### src/rtl/music_pkg.sv
// Shared note-code constants, duration encoding, table entry layout and sequencer states.
// Also used by the downstream tone generator.
package music_pkg;

  localparam logic [5:0] NOTE_REST      = 6'd0;
  localparam logic [5:0] NOTE_END       = 6'd63;
  localparam logic [5:0] NOTE_LOW_BASE  = 6'd1;
  localparam logic [5:0] NOTE_MID_BASE  = 6'd8;
  localparam logic [5:0] NOTE_HIGH_BASE = 6'd15;
  localparam logic [5:0] NOTE_MAX       = 6'd21;

  // Note length in units is 1 << dur.
  typedef enum logic [1:0] {
    DUR_1 = 2'b00,
    DUR_2 = 2'b01,
    DUR_4 = 2'b10,
    DUR_8 = 2'b11
  } dur_e;

  typedef struct packed {
    logic [1:0] dur;
    logic [5:0] code;
  } entry_t;

  typedef enum logic [2:0] {
    ST_IDLE,
    ST_FETCH,
    ST_GAP,
    ST_PLAY,
    ST_DONE
  } state_e;

  function automatic logic mode_valid(input logic [2:0] m);
    return (m == 3'b001) || (m == 3'b010) || (m == 3'b100);
  endfunction

  function automatic logic [1:0] mode_to_sel(input logic [2:0] m);
    case (m)
      3'b010:  return 2'd1;
      3'b100:  return 2'd2;
      default: return 2'd0;
    endcase
  endfunction

endpackage

### src/rtl/song_rom.sv
// Synchronous note-table ROM holding the three songs; one-cycle read latency.
// Unprogrammed locations read back as the end marker.
module song_rom
  import music_pkg::*;
#(
  parameter int ADDR_W = 6
) (
  input  logic              clk,
  input  logic [ADDR_W+1:0] rd_addr,
  output entry_t            rd_dat
);

  function automatic entry_t mk(input dur_e d, input logic [5:0] c);
    return '{dur: d, code: c};
  endfunction

  logic [1:0] sel;
  int         idx;
  entry_t     rom_d;
  entry_t     rd_dat_q;

  assign sel = rd_addr[ADDR_W +: 2];
  assign idx = int'(rd_addr[ADDR_W-1:0]);

  always_comb begin
    rom_d = mk(DUR_1, NOTE_END);
    case (sel)
      2'd0: begin
        case (idx)
          0:       rom_d = mk(DUR_1, 6'd8);
          1:       rom_d = mk(DUR_2, 6'd9);
          default: rom_d = mk(DUR_1, NOTE_END);
        endcase
      end
      2'd1: begin
        case (idx)
          0:       rom_d = mk(DUR_1, NOTE_REST);
          1:       rom_d = mk(DUR_2, 6'd15);
          2:       rom_d = mk(DUR_1, 6'd40);
          default: rom_d = mk(DUR_1, NOTE_END);
        endcase
      end
      2'd2: begin
        case (idx)
          0:       rom_d = mk(DUR_1, 6'd21);
          1:       rom_d = mk(DUR_1, 6'd45);
          2:       rom_d = mk(DUR_8, 6'd1);
          default: rom_d = mk(DUR_1, NOTE_END);
        endcase
      end
      default: rom_d = mk(DUR_1, NOTE_END);
    endcase
  end

  always_ff @(posedge clk) begin
    rd_dat_q <= rom_d;
  end

  assign rd_dat = rd_dat_q;

endmodule

### src/rtl/song_sequencer.sv
// Walks the selected song's note table and presents one note code at a time, with a
// silent articulation gap at the head of each note; all outputs registered.
module song_sequencer
  import music_pkg::*;
#(
  parameter int unsigned UNIT_CYCLES = 12_500_000,
  parameter int unsigned GAP_CYCLES  = 2_500_000,
  parameter int          ADDR_W      = 6
) (
  input  logic       clk,
  input  logic       rst,
  input  logic [2:0] mode,
  input  logic       start,
  input  logic       stop,
  input  logic       loop,
  output logic [5:0] note_code,
  output logic       silent,
  output logic       busy,
  output logic       done
);

  state_e            state_q, state_d;
  logic [1:0]        sel_q, sel_d;
  logic [ADDR_W-1:0] addr_q, addr_d;
  logic [5:0]        code_q, code_d;
  logic [31:0]       note_len_q, note_len_d;
  logic [31:0]       cnt_q, cnt_d;
  logic [5:0]        note_code_q, note_code_d;
  logic              silent_q, silent_d;
  logic              busy_q, busy_d;
  logic              done_q, done_d;

  entry_t            rom_dat;
  logic              mode_ok;
  logic [1:0]        mode_sel;
  logic              active;
  logic [31:0]       cnt_inc;
  logic [5:0]        play_code;

  // The ROM is addressed with next-state values so FETCH sees its entry immediately.
  song_rom #(.ADDR_W(ADDR_W)) u_rom (
    .clk     (clk),
    .rd_addr ({sel_d, addr_d}),
    .rd_dat  (rom_dat)
  );

  always_comb begin
    state_d    = state_q;
    sel_d      = sel_q;
    addr_d     = addr_q;
    code_d     = code_q;
    note_len_d = note_len_q;
    cnt_d      = cnt_q;
    mode_ok    = mode_valid(mode);
    mode_sel   = mode_to_sel(mode);
    active     = (state_q == ST_FETCH) || (state_q == ST_GAP) || (state_q == ST_PLAY);
    cnt_inc    = (cnt_q == 32'hFFFF_FFFF) ? cnt_q : cnt_q + 32'd1;

    if (stop || (active && !mode_ok)) begin
      state_d = ST_IDLE;
    end else if ((start && mode_ok) || (active && (mode_sel != sel_q))) begin
      state_d = ST_FETCH;
      sel_d   = mode_sel;
      addr_d  = '0;
    end else begin
      case (state_q)
        ST_FETCH: begin
          if (rom_dat.code == NOTE_END) begin
            if (loop) addr_d = '0;
            else      state_d = ST_DONE;
          end else begin
            code_d     = rom_dat.code;
            note_len_d = 32'(UNIT_CYCLES) << rom_dat.dur;
            cnt_d      = '0;
            state_d    = ST_GAP;
          end
        end
        ST_GAP: begin
          cnt_d = cnt_inc;
          if (cnt_q >= 32'(GAP_CYCLES) - 32'd1) state_d = ST_PLAY;
        end
        ST_PLAY: begin
          cnt_d = cnt_inc;
          if (cnt_q >= note_len_q - 32'd1) begin
            // Running off the last table slot behaves like hitting the end marker.
            if (addr_q == '1) begin
              if (loop) begin
                addr_d  = '0;
                state_d = ST_FETCH;
              end else begin
                state_d = ST_DONE;
              end
            end else begin
              addr_d  = addr_q + ADDR_W'(1);
              state_d = ST_FETCH;
            end
          end
        end
        ST_DONE: state_d = ST_IDLE;
        default: state_d = state_q;
      endcase
    end

    play_code   = (code_d <= NOTE_MAX) ? code_d : NOTE_REST;
    silent_d    = !((state_d == ST_PLAY) && (play_code != NOTE_REST));
    note_code_d = silent_d ? NOTE_REST : play_code;
    busy_d      = (state_d == ST_FETCH) || (state_d == ST_GAP) || (state_d == ST_PLAY);
    done_d      = (state_d == ST_DONE);
  end

  always_ff @(posedge clk) begin
    if (rst) begin
      state_q     <= ST_IDLE;
      sel_q       <= '0;
      addr_q      <= '0;
      code_q      <= NOTE_REST;
      note_len_q  <= '0;
      cnt_q       <= '0;
      note_code_q <= NOTE_REST;
      silent_q    <= 1'b1;
      busy_q      <= 1'b0;
      done_q      <= 1'b0;
    end else begin
      state_q     <= state_d;
      sel_q       <= sel_d;
      addr_q      <= addr_d;
      code_q      <= code_d;
      note_len_q  <= note_len_d;
      cnt_q       <= cnt_d;
      note_code_q <= note_code_d;
      silent_q    <= silent_d;
      busy_q      <= busy_d;
      done_q      <= done_d;
    end
  end

  assign note_code = note_code_q;
  assign silent    = silent_q;
  assign busy      = busy_q;
  assign done      = done_q;

endmodule

### config.mk
export PLATFORM = asap7
export DESIGN_NAME = song_sequencer
export DESIGN_NICKNAME = d
export VERILOG_FILES = /design/src/rtl/music_pkg.sv /design/src/rtl/song_rom.sv /design/src/rtl/song_sequencer.sv
export SDC_FILE = /design/constraint.sdc
export NUM_CORES = 1
export LEC_CHECK = 0
export BUFFER_PORTS_ARGS = -buffer_cell BUFx2_ASAP7_75t_R
export CAP_MARGIN = 20
export CELL_PAD_IN_SITES_DETAIL_PLACEMENT = 2
export CELL_PAD_IN_SITES_GLOBAL_PLACEMENT = 2
export CORE_ASPECT_RATIO = 2
export CORE_MARGIN = 1.2
export CORE_UTILIZATION = 37
export CORNER = BC
export CTS_CLUSTER_DIAMETER = 50
export DETAILED_ROUTE_END_ITERATION = 8
export MAX_ROUTING_LAYER = M5
export PLACE_DENSITY_LB_ADDON = 0.2
export SYNTH_ARGS = -nofsm -noshare
export SYNTH_HDL_FRONTEND = slang
export SYNTH_SLANG_ARGS = --single-unit
### constraint.sdc
# times in ps, capacitances in fF
create_clock -name clk -period 390 [get_ports clk]
set_input_delay 19.5 -clock clk [delete_from_list [all_inputs] [get_ports clk]]
set_output_delay 19.5 -clock clk [all_outputs]
set_load 2 [all_outputs]
### asap7_excerpts/config.mk
# Excerpt of asap7/config.mk
# The design's config.mk overrides what is set with ?=.
export DONT_USE_CELLS          = *x1p*_ASAP7* *xp*_ASAP7*
export DONT_USE_CELLS          += SDF* ICG*
export MIN_ROUTING_LAYER       ?= M2
export MIN_CLK_ROUTING_LAYER   ?= M4
export MAX_ROUTING_LAYER       ?= M7
### asap7_excerpts/tech.lef
# Excerpt of asap7/lef/asap7_tech_1x_201209.lef
LAYER M1
  TYPE ROUTING ;
  DIRECTION VERTICAL ;
  PITCH 0.036 ;
  WIDTH 0.018 ;
END M1
LAYER M2
  TYPE ROUTING ;
  DIRECTION HORIZONTAL ;
  WIDTH 0.018 ;
  PITCH 0.045 0.036 ;
END M2
LAYER M3
  TYPE ROUTING ;
  DIRECTION VERTICAL ;
  PITCH 0.036 ;
  WIDTH 0.018 ;
END M3
LAYER M4
  TYPE ROUTING ;
  DIRECTION HORIZONTAL ;
  PITCH 0.048 ;
  WIDTH 0.024 ;
END M4
LAYER M5
  TYPE ROUTING ;
  DIRECTION VERTICAL ;
  PITCH 0.048 ;
  WIDTH 0.024 ;
END M5
LAYER M6
  TYPE ROUTING ;
  DIRECTION HORIZONTAL ;
  PITCH 0.064 ;
  WIDTH 0.032 ;
END M6
LAYER M7
  TYPE ROUTING ;
  DIRECTION VERTICAL ;
  PITCH 0.064 ;
  WIDTH 0.032 ;
  TYPE ROUTING ;
  DIRECTION VERTICAL ;
END M7
# Excerpt of asap7/lef/asap7sc7p5t_28_R_1x_220121a.lef
SITE asap7sc7p5t
  CLASS CORE ;
  SIZE 0.054 BY 0.270 ;
END asap7sc7p5t
### asap7_excerpts/setRC.tcl
# Excerpt of asap7/setRC.tcl
# kohm/um and fF/um, for estimates until the routed wires are extracted.
set_layer_rc -layer M2 -resistance 4.62311E-02 -capacitance 1.84542E-01
set_layer_rc -layer M3 -resistance 3.63251E-02 -capacitance 1.53955E-01
set_layer_rc -layer M4 -resistance 2.03083E-02 -capacitance 1.89434E-01
set_layer_rc -layer M5 -resistance 1.93005E-02 -capacitance 1.71593E-01
set_layer_rc -layer M6 -resistance 1.18619E-02 -capacitance 1.76146E-01
set_layer_rc -layer M7 -resistance 1.25311E-02 -capacitance 1.47030E-01
set_wire_rc -signal -resistance 3.23151E-02 -capacitance 1.73323E-01
set_wire_rc -clock -resistance 5.13971E-02 -capacitance 1.44549E-01
### asap7_excerpts/cells.lib
/* Parts of the Liberty data used for synthesis and timing (excerpt, values as in the source).
   Cells: for some kinds of gate, the type with the most instances after synthesis (run 1). Some
   cells of the worst setup path after layout (run 1) are included. Some of that path's arcs have
   their delay table, in full. Where several tables fit an arc's edges, the slowest sets its delay;
   tables that set no delay on this path are left out. Units and nominal conditions, the same in
   each file, are given once. Other cells, attributes and tables are omitted. */
/* asap7/lib/NLDM/asap7sc7p5t_AO_RVT_FF_nldm_211120.lib.gz */
library (asap7sc7p5t_AO_RVT_FF_nldm_211120) {
  delay_model : table_lookup;
  capacitive_load_unit (1,ff);
  leakage_power_unit : "1pW";
  time_unit : "1ps";
  voltage_unit : "1V";
  input_threshold_pct_fall : 50;
  input_threshold_pct_rise : 50;
  nom_temperature : 0;
  nom_voltage : 0.77;
  output_threshold_pct_fall : 50;
  output_threshold_pct_rise : 50;
  slew_lower_threshold_pct_fall : 10;
  slew_lower_threshold_pct_rise : 10;
  slew_upper_threshold_pct_fall : 90;
  slew_upper_threshold_pct_rise : 90;
  operating_conditions (PVT_0P77V_0C) {
    process : 1;
    temperature : 0;
    voltage : 0.77;
  }
  cell (AO21x1_ASAP7_75t_R) {
    area : 0.08748;
    leakage_power () {
      value : 82.0151;
    }
    pin (Y) {
      direction : output;
      function : "(A1 * A2) + (B)";
    }
    pin (A1) {
      direction : input;
      capacitance : 0.620008;
    }
    pin (A2) {
      direction : input;
      capacitance : 0.634173;
    }
    pin (B) {
      direction : input;
      capacitance : 0.634463;
    }
  }
}
/* asap7/lib/NLDM/asap7sc7p5t_INVBUF_RVT_FF_nldm_220122.lib.gz */
library (asap7sc7p5t_INVBUF_RVT_FF_nldm_211120) {
  lu_table_template (delay_template_7x7_x1) {
    variable_1 : input_net_transition;
    variable_2 : total_output_net_capacitance;
  }
  cell (BUFx3_ASAP7_75t_R) {
    area : 0.08748;
    pin (Y) {
      direction : output;
      function : "A";
      timing () {
        related_pin : "A";
        timing_sense : positive_unate;
        timing_type : combinational;
        cell_fall (delay_template_7x7_x1) {
          index_1 ("5, 10, 20, 40, 80, 160, 320");
          index_2 ("1.44, 2.88, 5.76, 11.52, 23.04, 46.08, 92.16");
          values ( \
            "12.1753, 13.7857, 16.5021, 21.2998, 30.376, 48.2728, 83.9723", \
            "13.7892, 15.4008, 18.1104, 22.91, 31.9999, 49.9048, 85.5989", \
            "16.8735, 18.4813, 21.196, 26.0084, 35.091, 52.977, 88.6855", \
            "21.4569, 23.1935, 26.0286, 30.9357, 40.0614, 57.9568, 93.6266", \
            "27.9178, 29.7985, 32.795, 37.8172, 47.0131, 64.9496, 100.498", \
            "36.7644, 38.8452, 42.1467, 47.4446, 56.6964, 74.5096, 110.114", \
            "49.6091, 51.953, 55.6697, 61.3955, 71.0156, 88.8578, 124.479" \
          );
        }
      }
    }
    pin (A) {
      direction : input;
      capacitance : 0.693513;
    }
  }
  cell (INVx1_ASAP7_75t_R) {
    area : 0.04374;
    leakage_power () {
      value : 32.6162;
    }
    pin (Y) {
      direction : output;
      function : "!A";
    }
    pin (A) {
      direction : input;
      capacitance : 0.683716;
    }
  }
}
/* asap7/lib/NLDM/asap7sc7p5t_OA_RVT_FF_nldm_211120.lib.gz */
library (asap7sc7p5t_OA_RVT_FF_nldm_211120) {
  lu_table_template (delay_template_7x7_x1) {
    variable_1 : input_net_transition;
    variable_2 : total_output_net_capacitance;
  }
  cell (OA22x2_ASAP7_75t_R) {
    area : 0.1458;
    pin (Y) {
      direction : output;
      function : "(A1 * B1) + (A1 * B2) + (A2 * B1) + (A2 * B2)";
      timing () {
        related_pin : "B1";
        timing_sense : positive_unate;
        timing_type : combinational;
        when : "(A1 * A2 * !B2)";
        cell_fall (delay_template_7x7_x1) {
          index_1 ("5, 10, 20, 40, 80, 160, 320");
          index_2 ("1.44, 2.88, 5.76, 11.52, 23.04, 46.08, 92.16");
          values ( \
            "18.8804, 21.3939, 25.5482, 32.7904, 46.4144, 73.1967, 126.572", \
            "20.0223, 22.5386, 26.6969, 33.966, 47.592, 74.3747, 127.757", \
            "22.3769, 24.8718, 28.9716, 36.2842, 49.9184, 76.6765, 129.967", \
            "26.3555, 28.9164, 33.1146, 40.4183, 54.0448, 80.8338, 134.186", \
            "32.3493, 35.0336, 39.3669, 46.7857, 60.4841, 87.2826, 140.656", \
            "41.324, 44.2282, 48.7826, 56.3428, 70.1636, 97.0043, 150.449", \
            "54.9856, 58.2152, 63.1292, 71.1105, 85.1567, 112.071, 165.449" \
          );
        }
      }
    }
    pin (A1) {
      direction : input;
      capacitance : 0.610814;
    }
    pin (A2) {
      direction : input;
      capacitance : 0.649591;
    }
    pin (B1) {
      direction : input;
      capacitance : 0.563203;
    }
    pin (B2) {
      direction : input;
      capacitance : 0.618206;
    }
  }
}
/* asap7/lib/NLDM/asap7sc7p5t_SIMPLE_RVT_FF_nldm_211120.lib.gz */
library (asap7sc7p5t_SIMPLE_RVT_FF_nldm_250407) {
  cell (AND3x1_ASAP7_75t_R) {
    area : 0.08748;
    cell_leakage_power : 64.4823;
    leakage_power () {
      value : 64.4823;
    }
    pin (Y) {
      direction : output;
      function : "(A * B * C)";
    }
    pin (A) {
      direction : input;
      capacitance : 0.653322;
    }
    pin (B) {
      direction : input;
      capacitance : 0.612447;
    }
    pin (C) {
      direction : input;
      capacitance : 0.645417;
    }
  }
}
/* asap7/lib/NLDM/asap7sc7p5t_SEQ_RVT_FF_nldm_220123.lib */
library (asap7sc7p5t_SEQ_RVT_FF_nldm_220123) {
  cell (DFFHQNx1_ASAP7_75t_R) {
    area : 0.2916;
    leakage_power () {
      value : 150.698;
    }
    pin (QN) {
      direction : output;
      function : "IQN";
    }
    pin (CLK) {
      direction : input;
      capacitance : 0.52201;
    }
    pin (D) {
      direction : input;
      capacitance : 0.62135;
    }
    ff (IQN,IQNN) {
      clocked_on : "CLK";
      next_state : "!D";
    }
  }
}
After elaboration in Yosys (flattened, before gate mapping)
Cells that the tools add are included.
{ "totals": {"output_inout_bits": 9, "inputBits": 8, "elab_cells": 97, "ff_bits": 98} }
{ "op_classes": {"shift": 1, "bitwise": 4, "n_eq_ne": 21, "add_sub_neg": 3, "muxes": 31, "magnitude_cmp": 3, "reduce_logical": 22} }
{ "ops": {"columns": ["cell", "count"], "rows": [
  ["two-way mux 6 bit", 11],
  ["two-way mux 32 bit", 2],
  ["one-hot mux 32 bit (2 select lines)", 1],
  ["one-hot mux 8 bit (3 select lines)", 2],
  ["adder 32 x 1 -> 32 bit (second input constant)", 1],
  ["equality test 32 bit (second input constant)", 1],
  ["greater-or-equal comparator 32 x 22 -> 1 bit (second input constant)", 1],
  ["greater-or-equal comparator 32 bit", 1],
  ["zero test 32 bit", 1],
  ["<< shifter 24 x 2 -> 32 bit (first input constant)", 1],
  ["subtractor 32 x 1 -> 32 bit (second input constant)", 1],
  ["two-way mux 3 bit", 8],
  ["one-hot mux 7 bit (3 select lines)", 1],
  ["equality test 3 x 2 -> 1 bit (second input constant)", 5],
  ["one-hot mux 7 bit (2 select lines)", 1],
  ["equality test 6 bit (second input constant)", 2],
  ["one-hot mux 3 bit (4 select lines)", 1],
  ["one-hot mux 6 bit (2 select lines)", 1],
  ["equality test 3 x 1 -> 1 bit (second input constant)", 3],
  ["equality test 3 bit (second input constant)", 3],
  ["logical OR 1 bit", 8],
  ["adder 6 x 1 -> 6 bit (second input constant)", 1],
  ["equality test 6 x 1 -> 1 bit (second input constant)", 1],
  ["equality test 6 x 2 -> 1 bit (second input constant)", 1],
  ["16 further kinds", 26]
]} }

Longest topological paths before layout
Gate-level depths: netlist (run 1).
{ "logic_depth": {"ltp_word": 13, "mapped_depth": 16, "ltp_nobuf": 12} }

By module
From an unflattened synthesis (run 1), not the netlist that was laid out.
{ "hier_totals": {"cells_unflattened": 619, "area_unflattened_um2": 75.743} }
{ "by_module_without_submodules": {"columns": ["mod", "n_inst", "area_each_um2", "seq_area_each_um2", "cells_per_inst"], "rows": [
  ["song_sequencer", 1, 70.480, 20.120, 574],
  ["song_rom", 1, 5.263, 2.333, 45]
]} }

Worst setup path after synthesis (run 1)
OpenSTA, ideal clock, no wires.
{ "synth_path": {"kind": "reg-to-reg", "start": "register note_len_q[26]", "end": "register u_rom.rd_dat_q (netlist bit u_rom.rd_dat[2])", "arrival_time_ps": 366.3, "synth_period_minus_slack_ps": 381.5, "n_path_buf": 3, "slack_ps": 8.5, "t_required_ps": 374.8, "path_stages_with_launch": 16, "setup_ps": 15.2, "cell_sequence": "DFFHQNx1 > BUFx4f > AND4x2 > XNOR2x2 > AO21x1 > OA211x2 > OA211x2 > OA31x2 > OR5x2 > NAND2x2 > BUFx4f > AO21x1 > AO22x1 > OR2x2 > BUFx3 > OA31x2"} }
{ "synth_between": {"elab_chain_cells": 9, "elab_cells_between_ends": 13, "classes_between": "add/sub: 1; order compare: 1; eq/ne: 2; mux: 8; reduce/logical: 1"} }
{ "synth_rtl": {"columns": ["element", "line", "rtl"], "rows": [
  ["start, declared", "song_sequencer.sv:26", "logic [31:0] note_len_q, note_len_d;"],
  ["start signal, assigned", "song_sequencer.sv:128", "note_len_q <= note_len_d;"],
  ["subtractor 32 x 1 -> 32 bit (*)", "song_sequencer.sv:84", "if (cnt_q >= note_len_q - 32'd1) begin"],
  ["greater-or-equal comparator 32 bit (*)", "song_sequencer.sv:84", null],
  ["two-way mux 6 bit (*)", "song_sequencer.sv:84", null],
  ["one-hot mux 6 bit (2 select lines) (*)", "song_sequencer.sv:66", "case (state_q)"],
  ["two-way mux 6 bit (*)", "song_sequencer.sv:61", "end else if ((start && mode_ok) || (active && (mode_sel != sel_q))) begin"],
  ["two-way mux 6 bit (*)", "song_sequencer.sv:59", "if (stop || (active && !mode_ok)) begin"],
  ["zero test 32 bit (tied with other cells)", "song_rom.sv:29, song_rom.sv:36, song_rom.sv:44", null],
  ["one-hot mux 8 bit (3 select lines) (tied with other cells)", "song_rom.sv:44", "case (idx)"],
  ["one-hot mux 8 bit (3 select lines) (*)", "song_rom.sv:27", "case (sel)"],
  ["end signal, assigned", "song_rom.sv:56", "rd_dat_q <= rom_d;"],
  ["end, declared", "song_rom.sv:20", "entry_t rd_dat_q;"]
]} }
Every way passes the cells marked *; elsewhere a longest branch is shown, timed or not.
A chain may end at the register's enable or synchronous reset.

Final worst setup path (run 1)
{ "layout_path": {"start": "register note_len_q[6]", "end": "register u_rom.rd_dat_q (netlist bit u_rom.rd_dat[6])"} }
Same word-level chain as after synthesis.

Cells and area after synthesis (run 1), for the excerpt's cell types
{ "synth_cells_by_type": {"columns": ["cell", "count", "area_um2"], "rows": [
  ["DFFHQNx1", 77, 22.453],
  ["INVx1", 59, 2.581],
  ["AND3x1", 47, 4.112],
  ["AO21x1", 40, 3.499],
  ["OA22x2", 8, 1.166],
  ["BUFx3", 2, 0.175],
  ["types not in the excerpt (39)", 353, 38.375],
  ["all cells", 586, 72.361]
]} }

Slew, load and delay along the final worst setup path (run 1)
Extracted parasitics: loads include the wires, and delays are computed at the effective capacitance, not at the whole load.
{ "layout_launch": {"kind": "reg-to-reg", "launch_clock_arrival_ps": 50.9} }
{ "layout_path_arcs": {"columns": ["cell", "pins", "edge_in_out", "wire_delay_in_ps", "input_transition_ps", "load_cap_fF", "arc_delay_ps", "out_arrival_ps"], "rows": [
  ["DFFHQNx2", "CLK to QN", "rise to rise", 0.0, 22.3, 5.59, 53.4, 104.3],
  ["AND5x2", "C to Y", "rise to rise", 0.3, 29.0, 7.54, 40.8, 145.4],
  ["AND5x1", "E to Y", "rise to rise", 1.1, 31.7, 2.47, 36.5, 183.0],
  ["XNOR2x2", "B to Y", "rise to fall", 0.5, 22.8, 1.96, 28.9, 212.4],
  ["OA22x2", "B1 to Y", "fall to fall", 0.2, 10.1, 0.74, 18.8, 231.4],
  ["OA22x2", "A2 to Y", "fall to fall", 0.1, 7.7, 0.76, 17.1, 248.6],
  ["OR3x1", "C to Y", "fall to fall", 0.1, 6.9, 0.59, 19.6, 268.2],
  ["OA211x2", "B to Y", "fall to fall", 0.0, 7.7, 4.12, 30.9, 299.2],
  ["BUFx3", "A to Y", "fall to fall", 0.8, 18.9, 2.51, 17.7, 317.7],
  ["AO31x2", "A2 to Y", "fall to fall", 0.1, 7.9, 0.74, 13.7, 331.5],
  ["AO21x1", "A2 to Y", "fall to fall", 0.1, 5.2, 1.60, 16.1, 347.6],
  ["AO22x1", "B2 to Y", "fall to fall", 0.2, 11.9, 2.67, 24.5, 372.3],
  ["OR2x2", "A to Y", "fall to fall", 0.6, 18.2, 5.52, 25.1, 398.0],
  ["BUFx3", "A to Y", "fall to fall", 1.5, 19.8, 2.53, 17.9, 417.4],
  ["AOI21x1", "B to Y", "fall to rise", 0.3, 8.1, 0.71, 8.4, 426.1]
]} }
{ "layout_capture": {"arrival_time_ps": 426.2, "t_required_ps": 432.4, "slack_ps": 6.3} }

==> impl_metrics.env, run 1 <==
export IMPL_status="complete, no violations"
export IMPL_leakagePower_nw=56.61
export IMPL_rows=72
export IMPL_h_tree_depth=3
export IMPL_placed_area_um2=78.46
export IMPL_synth_top_area_share_pct=31.03
export IMPL_synth_simple_area_share_pct=30.63
export IMPL_peakVddDrop_mv=2.559
export IMPL_grt_pass1_wl_um=2817
export IMPL_drive_gt1_share_pct=37.70
export IMPL_rsz0062_at_grt="no"
export IMPL_avgViaCountPerCell=6.857
export IMPL_drv_slew=0
export IMPL_fillers=1233
export IMPL_min_from="rst"
export IMPL_ys_seq_area_share_pct=31.03
export IMPL_synth_compound_area_share_pct=25.29
export IMPL_cts_buffer_depth=2
export IMPL_place_congestion=0.6092
export IMPL_cts_root_buf="BUFx4"
export IMPL_fp_dieW_um=12.29
export IMPL_synth_fp_nets=594
export IMPL_crit_path_end_kind="flip-flop"
export IMPL_crit_fanout=8
export IMPL_wire_per_inst_um=2.381
export IMPL_routed_wl_um=1833
export IMPL_dr_wl_m4_um=48
export IMPL_place_hpwl_um=1501
export IMPL_synth_comb_area_leader="simple AND/OR/NAND/NOR gates"
export IMPL_drt_iter0_markers=114
export IMPL_synthXorXnorAreaFrac_pct=4.876
export IMPL_syn_to_final_growth_pct=13.06
export IMPL_cellPowerDensity_mw_per_mm2=7734
export IMPL_drc=0
export IMPL_maxCapViolCount=0
export IMPL_yosysWarnings=1
export IMPL_ys_flop_type="DFFHQNx1"
export IMPL_place_ws_ps=-2.037
export IMPL_clk_latency_ps=51
export IMPL_antenna_left=0
export IMPL_finalCritPeriodShare_pct=98.40
export IMPL_hold_path_class="primary input to flip-flop"
export IMPL_stdcell_area_um2=81.81
export IMPL_clkSinkCount=77
export IMPL_die_y_um=22.18
export IMPL_overflow=0
export IMPL_place_port_buffers=15
export IMPL_wl_m2_um=532
export IMPL_wl_m3_um=1203
export IMPL_worst_pin_slew_ps=110.2
export IMPL_worstSetupStartpoint="note_len_q[6]"
export IMPL_grt_max_degree=21
export IMPL_setup_slack_ps=6.258
export IMPL_path_clk_slew_ps=22
export IMPL_synth_area_leader_cell="DFFHQNx1"
export IMPL_synthAdderAreaFrac_pct=0.1813
export IMPL_seq_area_um2=22.51
export IMPL_setup_viol=0
export IMPL_finish_utilization_pct=42.82
export IMPL_critical_path_class="flip-flop to flip-flop"
export IMPL_cts_made_buffers=9
export IMPL_whs_ps=5.903
export IMPL_synth_cells=586
export IMPL_firstDrtPassIters=3
export IMPL_yosys_top_cells_area="DFFHQNx1, AND3x1, AO21x1"
export IMPL_p_total_w=0.0006327
export IMPL_period_needed_ps=383.7
export IMPL_core_um2=191.1
export IMPL_cp_start_kind="flip-flop"
export IMPL_syn_mean_instance_area_um2=0.1235
export IMPL_vias=5280
export IMPL_ios=17
export IMPL_dieArea_um2=272.5
export IMPL_cp_arrival_ps=426
export IMPL_fin_skew_ps=3.674
export IMPL_synth_area_um2=72.36
export IMPL_multi_input_area_um2=44.31
export IMPL_nets=629
export IMPL_diodes=0
export IMPL_relSlewSlack_pct=65.56
export IMPL_cts_tree="done"
export IMPL_max_freq_ghz=2.606
export IMPL_ys_seq_elements=77
export IMPL_hold_viol_final=0
export IMPL_start_util_pct=37.87
export IMPL_synthArstFlopShare_pct=0
export IMPL_grt_pass1_vias=5584
export IMPL_synth_cell_types=45
export IMPL_cp_required_ps=432
export IMPL_grt_usage_pct=10.90
export IMPL_r2r_start="note_len_q[6]"
## cells in the final DEF (no fill, tap or decap), types with 15 or more instances in the layout
cell type and instances:
OR2x2 23, NOR2x1 24, OA21x2 22, OAI21x1 18
AO21x1 40, INVx1 59, BUFx2 16, NAND2x1 26
BUFx3 44, XNOR2x2 15, DFFHQNx1 73, OR3x1 27
AND3x1 47, OA211x2 21, AND2x2 34, OR4x1 15
## cells in the mapped netlist, types with 3 or more instances
| cell | instances |
|---|---|
| OAI21x1 | 18 |
| NOR2x1 | 24 |
| AND4x1 | 10 |
| INVx1 | 59 |
| BUFx4f | 5 |
| DFFHQNx1 | 77 |
| OA22x2 | 8 |
| AOI211x1 | 3 |
| AND3x1 | 47 |
| XNOR2x2 | 15 |
| AO31x2 | 4 |
| AO22x1 | 4 |
| XOR2x2 | 7 |
| OR3x1 | 27 |
| BUFx2 | 31 |
| AOI21x1 | 12 |
| NAND2x1 | 26 |
| AO211x2 | 3 |
| OA21x2 | 22 |
| OR2x2 | 23 |
| OR3x2 | 3 |
| AND2x2 | 34 |
| AO221x1 | 7 |
| OR5x1 | 8 |
| AO21x1 | 40 |
| NOR3x1 | 4 |
| AND5x1 | 4 |
| OA211x2 | 21 |
| OR4x1 | 15 |
| AO32x1 | 3 |
## state kept, by name (all words and copies together), names as in the netlist
register and count:
busy 1, code_q 6, silent 1, done 1
cnt_q 32, sel_q 2, u_rom.rd_dat 8, state_q 3
note_len_q 12, addr_q 6, note_code 5
## area by class of cell
| type | instances | area share (%) |
|---|---|---|
| inverter | 59 | 3.155 |
| tie | 1 | 0.05347 |
| clock buffer | 10 | 1.657 |
| sequential | 77 | 27.52 |
| timing repair buffer | 63 | 6.665 |
| clock inverter | 6 | 1.657 |
| multi-input combinational | 410 | 54.16 |
| tap | 144 | 5.133 |
## metal layers
metal / vias to the layer above / global-route usage [%] / part of all wire (%)
M1: 2138 / - / -
M2: 3006 / 11.79 / 29
M3: 108 / 23.19 / 66
M4: 28 / 1.849 / 2.6
M5: 0 / 2.443 / 2.7
M6: 0 / - / 0
M7: - / - / 0
## logic make-up after synthesis
logic type / after synthesis
other: 1
adders and majority gates: 1
DFF: 77
and+or+nand+nor: 234
xor gates and xnor gates: 22
AOI/OAI and AO/OA: 153
buffers and inverters: 98
## where the power goes
part	internal (W)	total, W	switching, W
combinational	0.0000390	0.0000831	0.0000441
clock	0.000105	0.000241	0.000136
sequential	0.000304	0.000308	0.00000434
## worst paths after layout
check,end,slack [ps],depth (start not counted)
worst max-delay path,u_rom.rd_dat[6],6,14
worst min-delay path,note_len_q[17],6,3
worst max register to register,u_rom.rd_dat[6],6,14
worst min register to register,cnt_q[4],46,2
## through the flow
stage                     TNS, ps  std cells
after floorplan                 0        586
after global placement          0        750
after detailed placement   -8.264        750
after CTS                       0        767
after global routing            0        770
final                           0        770
## timing repair
item	in CTS	in global routing
setup buffers	0	3
resized for setup	1	6
hold buffers	1	0
endpoints found under the hold margin	10	0
endpoints found under the setup margin	2	8
pin swaps	0	3
## worst max-delay path, cell delays in order, from the launching register on
cell	delay (ps)
DFFHQNx2	53
AND5x2	41
AND5x1	37
XNOR2x2	29
OA22x2	19
OA22x2	17
OR3x1	20
OA211x2	31
BUFx3	18
AO31x2	14
AO21x1	16
AO22x1	25
OR2x2	25
BUFx3	18
AOI21x1	8
Note: power is estimated with default switching activity, not from simulation.
==> inputs of run 2 (changes only) <==
--- a/config.mk
+++ b/config.mk
@@ -17,6 +17,7 @@
 export DETAILED_ROUTE_END_ITERATION = 8
 export MAX_ROUTING_LAYER = M5
 export PLACE_DENSITY_LB_ADDON = 0.2
+export REMOVE_ABC_BUFFERS = 1
 export SYNTH_ARGS = -nofsm -noshare
 export SYNTH_HDL_FRONTEND = slang
 export SYNTH_SLANG_ARGS = --single-unit
==> run 2 against run 1 <==
  * Global-route usage shrank 0.28 points
  * Non-clock buffer count shrank 1
  * Routed wire length shrank 1.7%
  * Final cell count is the same
  * Flip-flop and latch count is the same
  * Maximum frequency grew 0.46%
  * Sequential power is essentially flat
  * Setup slack gained 1.8 ps
  * Clock skew shrank 0.38 ps
  * Critical path depth is the same
  * Critical endpoint unchanged
==> impl_metrics.env, run 2 (same netlist as run 1, synthesis figures left out) <==
export IMPL_final_cells=770
export IMPL_whs_ps=7.019
export IMPL_crit_path_end_kind="flip-flop"
export IMPL_cts_root_buf="BUFx4"
export IMPL_final_common_cell="DFFHQNx1"
export IMPL_finalCritPeriodShare_pct=97.94
export IMPL_leakagePower_nw=56.45
export IMPL_cts_tree="done"
export IMPL_p_int_w=0.0004788
export IMPL_cts_buffer_depth=2
export IMPL_reg2reg_slack_ps=8
export IMPL_cpMaxStageDelayCell="DFFHQNx2"
export IMPL_cp_required_ps=432
export IMPL_routed_wl_um=1801
export IMPL_status="complete, no violations"
export IMPL_fin_skew_ps=3.293
export IMPL_drc=0
export IMPL_crit_fanout=7
export IMPL_vias=5222
export IMPL_clk_latency_ps=50
export IMPL_cts_made_buffers=9
export IMPL_worst_pin_slew_ps=111.7
export IMPL_syn_to_final_growth_pct=13.62
export IMPL_cp_start_kind="flip-flop"
export IMPL_cellPowerDensity_mw_per_mm2=8026
export IMPL_final_cell_mix="DFFHQNx1, INVx1, AND3x1, BUFx3, AO21x1"
export IMPL_p_seq_share_pct=46.7
export IMPL_drive_gt1_share_pct=37.38
export IMPL_wire_per_inst_um=2.339
export IMPL_firstDrtPassIters=4
export IMPL_grt_usage_pct=10.62
export IMPL_nets=629
export IMPL_die_y_um=22.18
export IMPL_p_sw_w=0.0001810
export IMPL_relSlewSlack_pct=65.09
export IMPL_combPwrFrac_pct=12.4
export IMPL_maxCapViolCount=0
export IMPL_hold_path_class="primary input to flip-flop"
export IMPL_place_congestion=0.6251
export IMPL_power_switching_fraction_pct=27.43
export IMPL_clkPwrFrac_pct=40.9
export IMPL_setup_viol=0
export IMPL_largest_register="cnt_q"
export IMPL_drt_iter0_markers=114
export IMPL_hold_viol_final=0
export IMPL_critical_path_class="flip-flop to flip-flop"
export IMPL_grt_pass1_wl_um=2775
export IMPL_place_port_buffers=15
export IMPL_start_util_pct=37.87
export IMPL_fillers=1244
export IMPL_antenna_left=0
export IMPL_overflow=0
export IMPL_core_um2=191.1
export IMPL_avgViaCountPerCell=6.782
export IMPL_period_needed_ps=382.0
export IMPL_dieArea_um2=272.5
export IMPL_h_tree_depth=3
export IMPL_grt_pass1_vias=5435
export IMPL_cp_arrival_ps=424
export IMPL_diodes=0
export IMPL_fp_dieW_um=12.29
export IMPL_ios=17
export IMPL_grt_max_degree=23
export IMPL_largest_register_ffs=32
export IMPL_place_hpwl_um=1455
export IMPL_max_stage_delay_ps=55
export IMPL_rows=72
export IMPL_path_clk_slew_ps=22
export IMPL_multi_input_area_um2=44.26
export IMPL_peakVddDrop_mv=2.803
export IMPL_drv_slew=0
export IMPL_seq_area_um2=22.50
export IMPL_dp_cells=749
export IMPL_max_freq_ghz=2.618
export IMPL_path_cells="BUFx3 -> AND3x1 -> OA211x2 -> OR5x1 -> OR3x1 -> OA211x2 -> OA31x2 -> OR5x2 -> AO31x2 -> AO21x1 -> AO22x1 -> OR2x2 -> BUFx3 -> AOI21x1"
export IMPL_clkSinkCount=77
-- run 2: cell count changes in the layout (fill, tap and decap cells not counted), sizes merged --
| cell | change |
|---|---|
| INV | -3 |
| CKINVDC | +2 |
| NAND2 | +1 |
-- run 2: path summary, 6_finish.rpt --
path                  startpoint               to  depth (start not counted)
hold / removal               rst        code_q[1]                          3
hold reg to reg        code_q[5]        code_q[5]                          2
setup / recovery  note_len_q[10]  u_rom.rd_dat[6]                         14
setup reg to reg  note_len_q[10]  u_rom.rd_dat[6]                         14
-- run 2: cell type report --
class                           instances  area share [%]
Clock buffer                           11           2.181
Clock inverter                          5           1.986
Inverter                               59           3.157
Multi-Input combinational cell        411           53.84
Sequential cell                        77           27.36
Tap cell                              144           5.107
Tie cell                                1         0.05320
Timing Repair Buffer                   62           6.313
-- run 2: through the flow --
stage | setup slack, ps | setup TNS, ps | utilization, % | power, W | cell area (µm²)
6_report | 8.028 | 0 | 43.03 | 0.0006599 | 82.22
5_1_grt | -0.6307 | -1.750 | 43.03 | 0.0006762 | 82.22
4_1_cts | 0.1107 | 0 | 42.79 | 0.0006628 | 81.75
3_5_place_dp | -0.2399 | -0.2399 | 40.96 | 0.0004018 | 78.25
3_3_place_gp | 3.787 | 0 | 40.96 | 0.0004004 | 78.25
2_1_floorplan | -3.804 | -3.804 | - | 0.0003835 | 69.20
-- run 2: timing repair --
item / CTS / global route
hold buffers: 1 / 0
setup buffers: 0 / 3
resized for setup: 0 / 5
hold endpoints to repair: 10 / 0
endpoints found under the setup margin: 0 / 13
-- run 2: per-layer routing --
| metal | GRT usage, % | wire, µm | vias to the layer above |
|---|---|---|---|
| M1 | - | - | 2139 |
| M2 | 12.26 | 551 | 2970 |
| M3 | 22.73 | 1189 | 94 |
| M4 | 1.174 | 32 | 19 |
| M5 | 1.969 | 28 | 0 |
| M6 | - | 0 | 0 |
| M7 | - | 0 | - |
-- run 2: power by group through the flow --
stage	registers, W	logic (W)	clock network (W)
global placement	0.000321	0.0000798	0
floorplan	0.000321	0.0000629	0
global route	0.000309	0.0000851	0.000282
detailed placement	0.000321	0.0000812	0
finish	0.000308	0.0000817	0.000270
CTS	0.000309	0.0000816	0.000273
-- run 2: critical path: cells and delay by family, from the launching register on --
family                 cells  cell delay, ps
and+or+nand+nor            5             137
AOI/OAI and AO/OA          7             140
buffers and inverters      2              37
DFF                        1              55
==> inputs of run 3 (changes only) <==
--- a/config.mk
+++ b/config.mk
@@ -11,7 +11,7 @@
 export CELL_PAD_IN_SITES_GLOBAL_PLACEMENT = 2
 export CORE_ASPECT_RATIO = 2
 export CORE_MARGIN = 1.2
-export CORE_UTILIZATION = 37
+export CORE_UTILIZATION = 30
 export CORNER = BC
 export CTS_CLUSTER_DIAMETER = 50
 export DETAILED_ROUTE_END_ITERATION = 8
@@ -20,4 +20,6 @@
 export REMOVE_ABC_BUFFERS = 1
 export SYNTH_ARGS = -nofsm -noshare
 export SYNTH_HDL_FRONTEND = slang
+export SYNTH_HIERARCHICAL = 1
+export SYNTH_MINIMUM_KEEP_SIZE = 0
 export SYNTH_SLANG_ARGS = --single-unit
==> run 3 against run 2 <==
  * Power up 9.7%
  * Highest routed layer unchanged
  * Via count up 1.3%
  * Combinational power is 31% lower
  * Cell area grew 6.0%
  * Clock-buffer cell count increased by 1
  * Flip-flop and latch count unchanged
  * Non-clock buffer count is 5 higher
  * Setup slack got worse by 5.9 ps
  * Register-to-register slack worse by 6 ps
  * Largest cell class unchanged
  * Critical endpoint is now u_rom/rd_dat[1]
==> impl_metrics.env, run 3 <==
export IMPL_ios=17
export IMPL_p_int_w=0.0005469
export IMPL_yosys_top_cells_area="DFFHQNx1, XNOR2x2, AND2x2"
export IMPL_reg2reg_slack_ps=2
export IMPL_cp_arrival_ps=431
export IMPL_synth_compound_area_share_pct=22.66
export IMPL_rsz0062_at_grt="yes"
export IMPL_hold_viol_final=0
export IMPL_grt_max_degree=31
export IMPL_synthTopCellsByCount="DFFHQNx1, INVx1, AND2x2"
export IMPL_yosysMostFrequentCell="DFFHQNx1"
export IMPL_p_sw_w=0.0001771
export IMPL_setup_slack_ps=2.157
export IMPL_setup_viol=0
export IMPL_drc=0
export IMPL_use_m2_pct=10.48
export IMPL_grt_pass1_wl_um=2944
export IMPL_dieArea_um2=339.1
export IMPL_r2r_start="note_len_q[10]"
export IMPL_ys_seq_area_share_pct=29.64
export IMPL_fin_skew_ps=3.180
export IMPL_cts_root_buf="BUFx8"
export IMPL_finalCritPeriodShare_pct=99.45
export IMPL_syn_mean_instance_area_um2=0.1224
export IMPL_max_stage_delay_ps=41
export IMPL_grt_pass1_vias=5590
export IMPL_cts_tree="done"
export IMPL_synthAdderAreaFrac_pct=0.3465
export IMPL_relSlewSlack_pct=67.23
export IMPL_synth_cells=619
export IMPL_leakagePower_nw=62.10
export IMPL_place_congestion=0.6015
export IMPL_tns_ps=0
export IMPL_core_um2=247.5
export IMPL_synthArstFlopShare_pct=0
export IMPL_syn_to_final_growth_pct=15.09
export IMPL_max_freq_ghz=2.578
export IMPL_path_clk_slew_ps=15
export IMPL_drv_slew=0
export IMPL_crit_fanout=6
export IMPL_reg2reg_depth=14
export IMPL_yosysWarnings=33
export IMPL_fillers=1449
export IMPL_synth_area_um2=75.74
export IMPL_place_hpwl_um=1572
export IMPL_nets=662
export IMPL_die_y_um=24.87
export IMPL_synth_comb_area_leader="simple AND/OR/NAND/NOR gates"
export IMPL_grt_busiest_layer="M3"
export IMPL_grt_usage_pct=9.315
export IMPL_worstSetupStartpoint="note_len_q[10]"
export IMPL_avgViaCountPerCell=6.425
export IMPL_synth_simple_area_share_pct=31.01
export IMPL_largest_register="cnt_q"
export IMPL_firstDrtPassIters=4
export IMPL_synth_area_leader_cell="DFFHQNx1"
export IMPL_use_m4_pct=1.647
export IMPL_ys_flop_type="DFFHQNx1"
export IMPL_cp_required_ps=433
export IMPL_drt_iter0_markers=62
export IMPL_critical_path_class="flip-flop to flip-flop"
export IMPL_synth_cell_types=47
export IMPL_cp_start_kind="flip-flop"
export IMPL_final_common_cell="DFFHQNx1"
export IMPL_period_needed_ps=387.8
export IMPL_overflow=0
export IMPL_routed_wl_um=1902
export IMPL_clkSinkCount=77
export IMPL_reg2reg_to="u_rom/rd_dat[1]"
export IMPL_peakVddDrop_mv=4.153
export IMPL_antenna_left=0
export IMPL_synth_top_area_share_pct=29.64
export IMPL_h_tree_depth=3
export IMPL_cts_buffer_depth=2
export IMPL_vias=5288
export IMPL_rows=82
export IMPL_hold_path_class="primary input to flip-flop"
export IMPL_final_cell_mix="DFFHQNx1, INVx1, BUFx3, NAND2x1, AND2x2"
export IMPL_crit_path_end_kind="flip-flop"
export IMPL_synthXorXnorAreaFrac_pct=7.045
export IMPL_path_cells="AND4x1 -> BUFx6f -> AND3x1 -> XNOR2x2 -> AO221x1 -> OR4x1 -> OA21x2 -> OA211x2 -> AO21x1 -> AND3x1 -> OR3x1 -> OR5x1 -> OR3x2 -> OA211x2"
export IMPL_start_util_pct=30.61
export IMPL_largest_register_ffs=32
export IMPL_grt_use_m3_pct=19.27
export IMPL_combPwrFrac_pct=7.8
export IMPL_clkPwrFrac_pct=49.7
export IMPL_place_port_buffers=15
export IMPL_maxCapViolCount=0
export IMPL_wire_per_inst_um=2.311
export IMPL_status="complete, no violations"
export IMPL_drive_gt1_share_pct=36.42
export IMPL_crit_end="u_rom/rd_dat[1]"
export IMPL_worst_pin_slew_ps=104.9
export IMPL_clk_latency_ps=44
export IMPL_p_seq_share_pct=42.5
export IMPL_placed_area_um2=81.76
export IMPL_cpMaxStageDelayCell="DFFHQNx1"
export IMPL_fp_dieW_um=13.64
export IMPL_power_switching_fraction_pct=24.46
export IMPL_cts_made_buffers=9
export IMPL_place_ws_ps=-5.449
export IMPL_diodes=0
export IMPL_ys_seq_elements=77
export IMPL_stdcell_area_um2=87.17
export IMPL_cellPowerDensity_mw_per_mm2=8307
==> run 3: metrics by stage <==
step | cells | power [W] | util (%) | hold WS (ps)
3_5_place_dp | 798 | 0.0003741 | 33.04 | 46.07
3_3_place_gp | 798 | 0.0003731 | 33.04 | 45.23
5_1_grt | 823 | 0.0007413 | 35.22 | 3.859
6_report | 823 | 0.0007241 | 35.22 | 5.924
2_1_floorplan | 576 | 0.0003602 | - | 14.23
4_1_cts | 818 | 0.0007289 | 35.00 | 4.107
==> run 3: critical path: cells and delay by family, from the launching register on <==
| family | cells | cell delay (ps) |
|---|---|---|
| buffers and inverters | 1 | 17 |
| AOI/OAI and AO/OA | 5 | 117 |
| xor gates and xnor gates | 1 | 27 |
| DFF | 1 | 41 |
| and+or+nand+nor | 7 | 181 |
==> run 3: what timing repair did <==
action                                  in CTS  in global routing
pin swaps                                    8                 17
hold buffers                                 0                  0
cloned                                       1                  0
endpoints found under the setup margin       2                  6
resized for setup                            6                  3
setup buffers                                3                  5
==> run 3: cells by family (layout without fill, tap and decap cells) <==
kind of cell	Yosys count	count (layout)
flip-flops	77	77
adder cells (fa/ha/maj)	2	2
other	1	1
AO/OA/AOI/OAI	143	143
buffers and inverters	115	155
XOR/XNOR	33	33
AND/OR/NAND/NOR	248	248
==> run 3: worst min path at each step <==
stage,start,to,depth (start not counted)
2_1_floorplan,rst,cnt_q[0],1
3_3_place_gp,code_q[5],code_q[5],2
3_5_place_dp,code_q[5],code_q[5],2
4_1_cts,rst,addr_q[4],2
5_1_grt,rst,addr_q[2],2
6_report,rst,addr_q[4],2
==> run 3: layout make-up <==
cell class / count / area (µm²) / share of cell area (%)
well taps: 164 / 4.782 / 5.486
multi-input cells: 426 / 46.44 / 53.27
flip-flops and latches: 77 / 22.45 / 25.76
tie cells: 1 / 0.04374 / 0.05018
clock buffers: 12 / 2.887 / 3.312
inverters: 72 / 3.149 / 3.613
repair buffers: 67 / 6.109 / 7.008
clock inverters: 4 / 1.312 / 1.505
==> run 3: power by group through the flow <==
stage                     registers (W)  logic (W)  clock network (W)
final                          0.000307  0.0000565           0.000360
after global routing           0.000308  0.0000594           0.000374
after CTS                      0.000308  0.0000568           0.000364
after detailed placement       0.000318  0.0000564                  0
after global placement         0.000318  0.0000556                  0
after floorplan                0.000318  0.0000426                  0
==> run 3: layer usage <==
layer / routed length, µm / part of all wire (%) / vias to the layer above
M7: 0 / 0 / -
M6: 0 / 0 / 0
M5: 62 / 3.3 / 0
M4: 38 / 2.0 / 35
M3: 1245 / 65 / 95
M2: 555 / 29 / 2967
M1: - / - / 2191
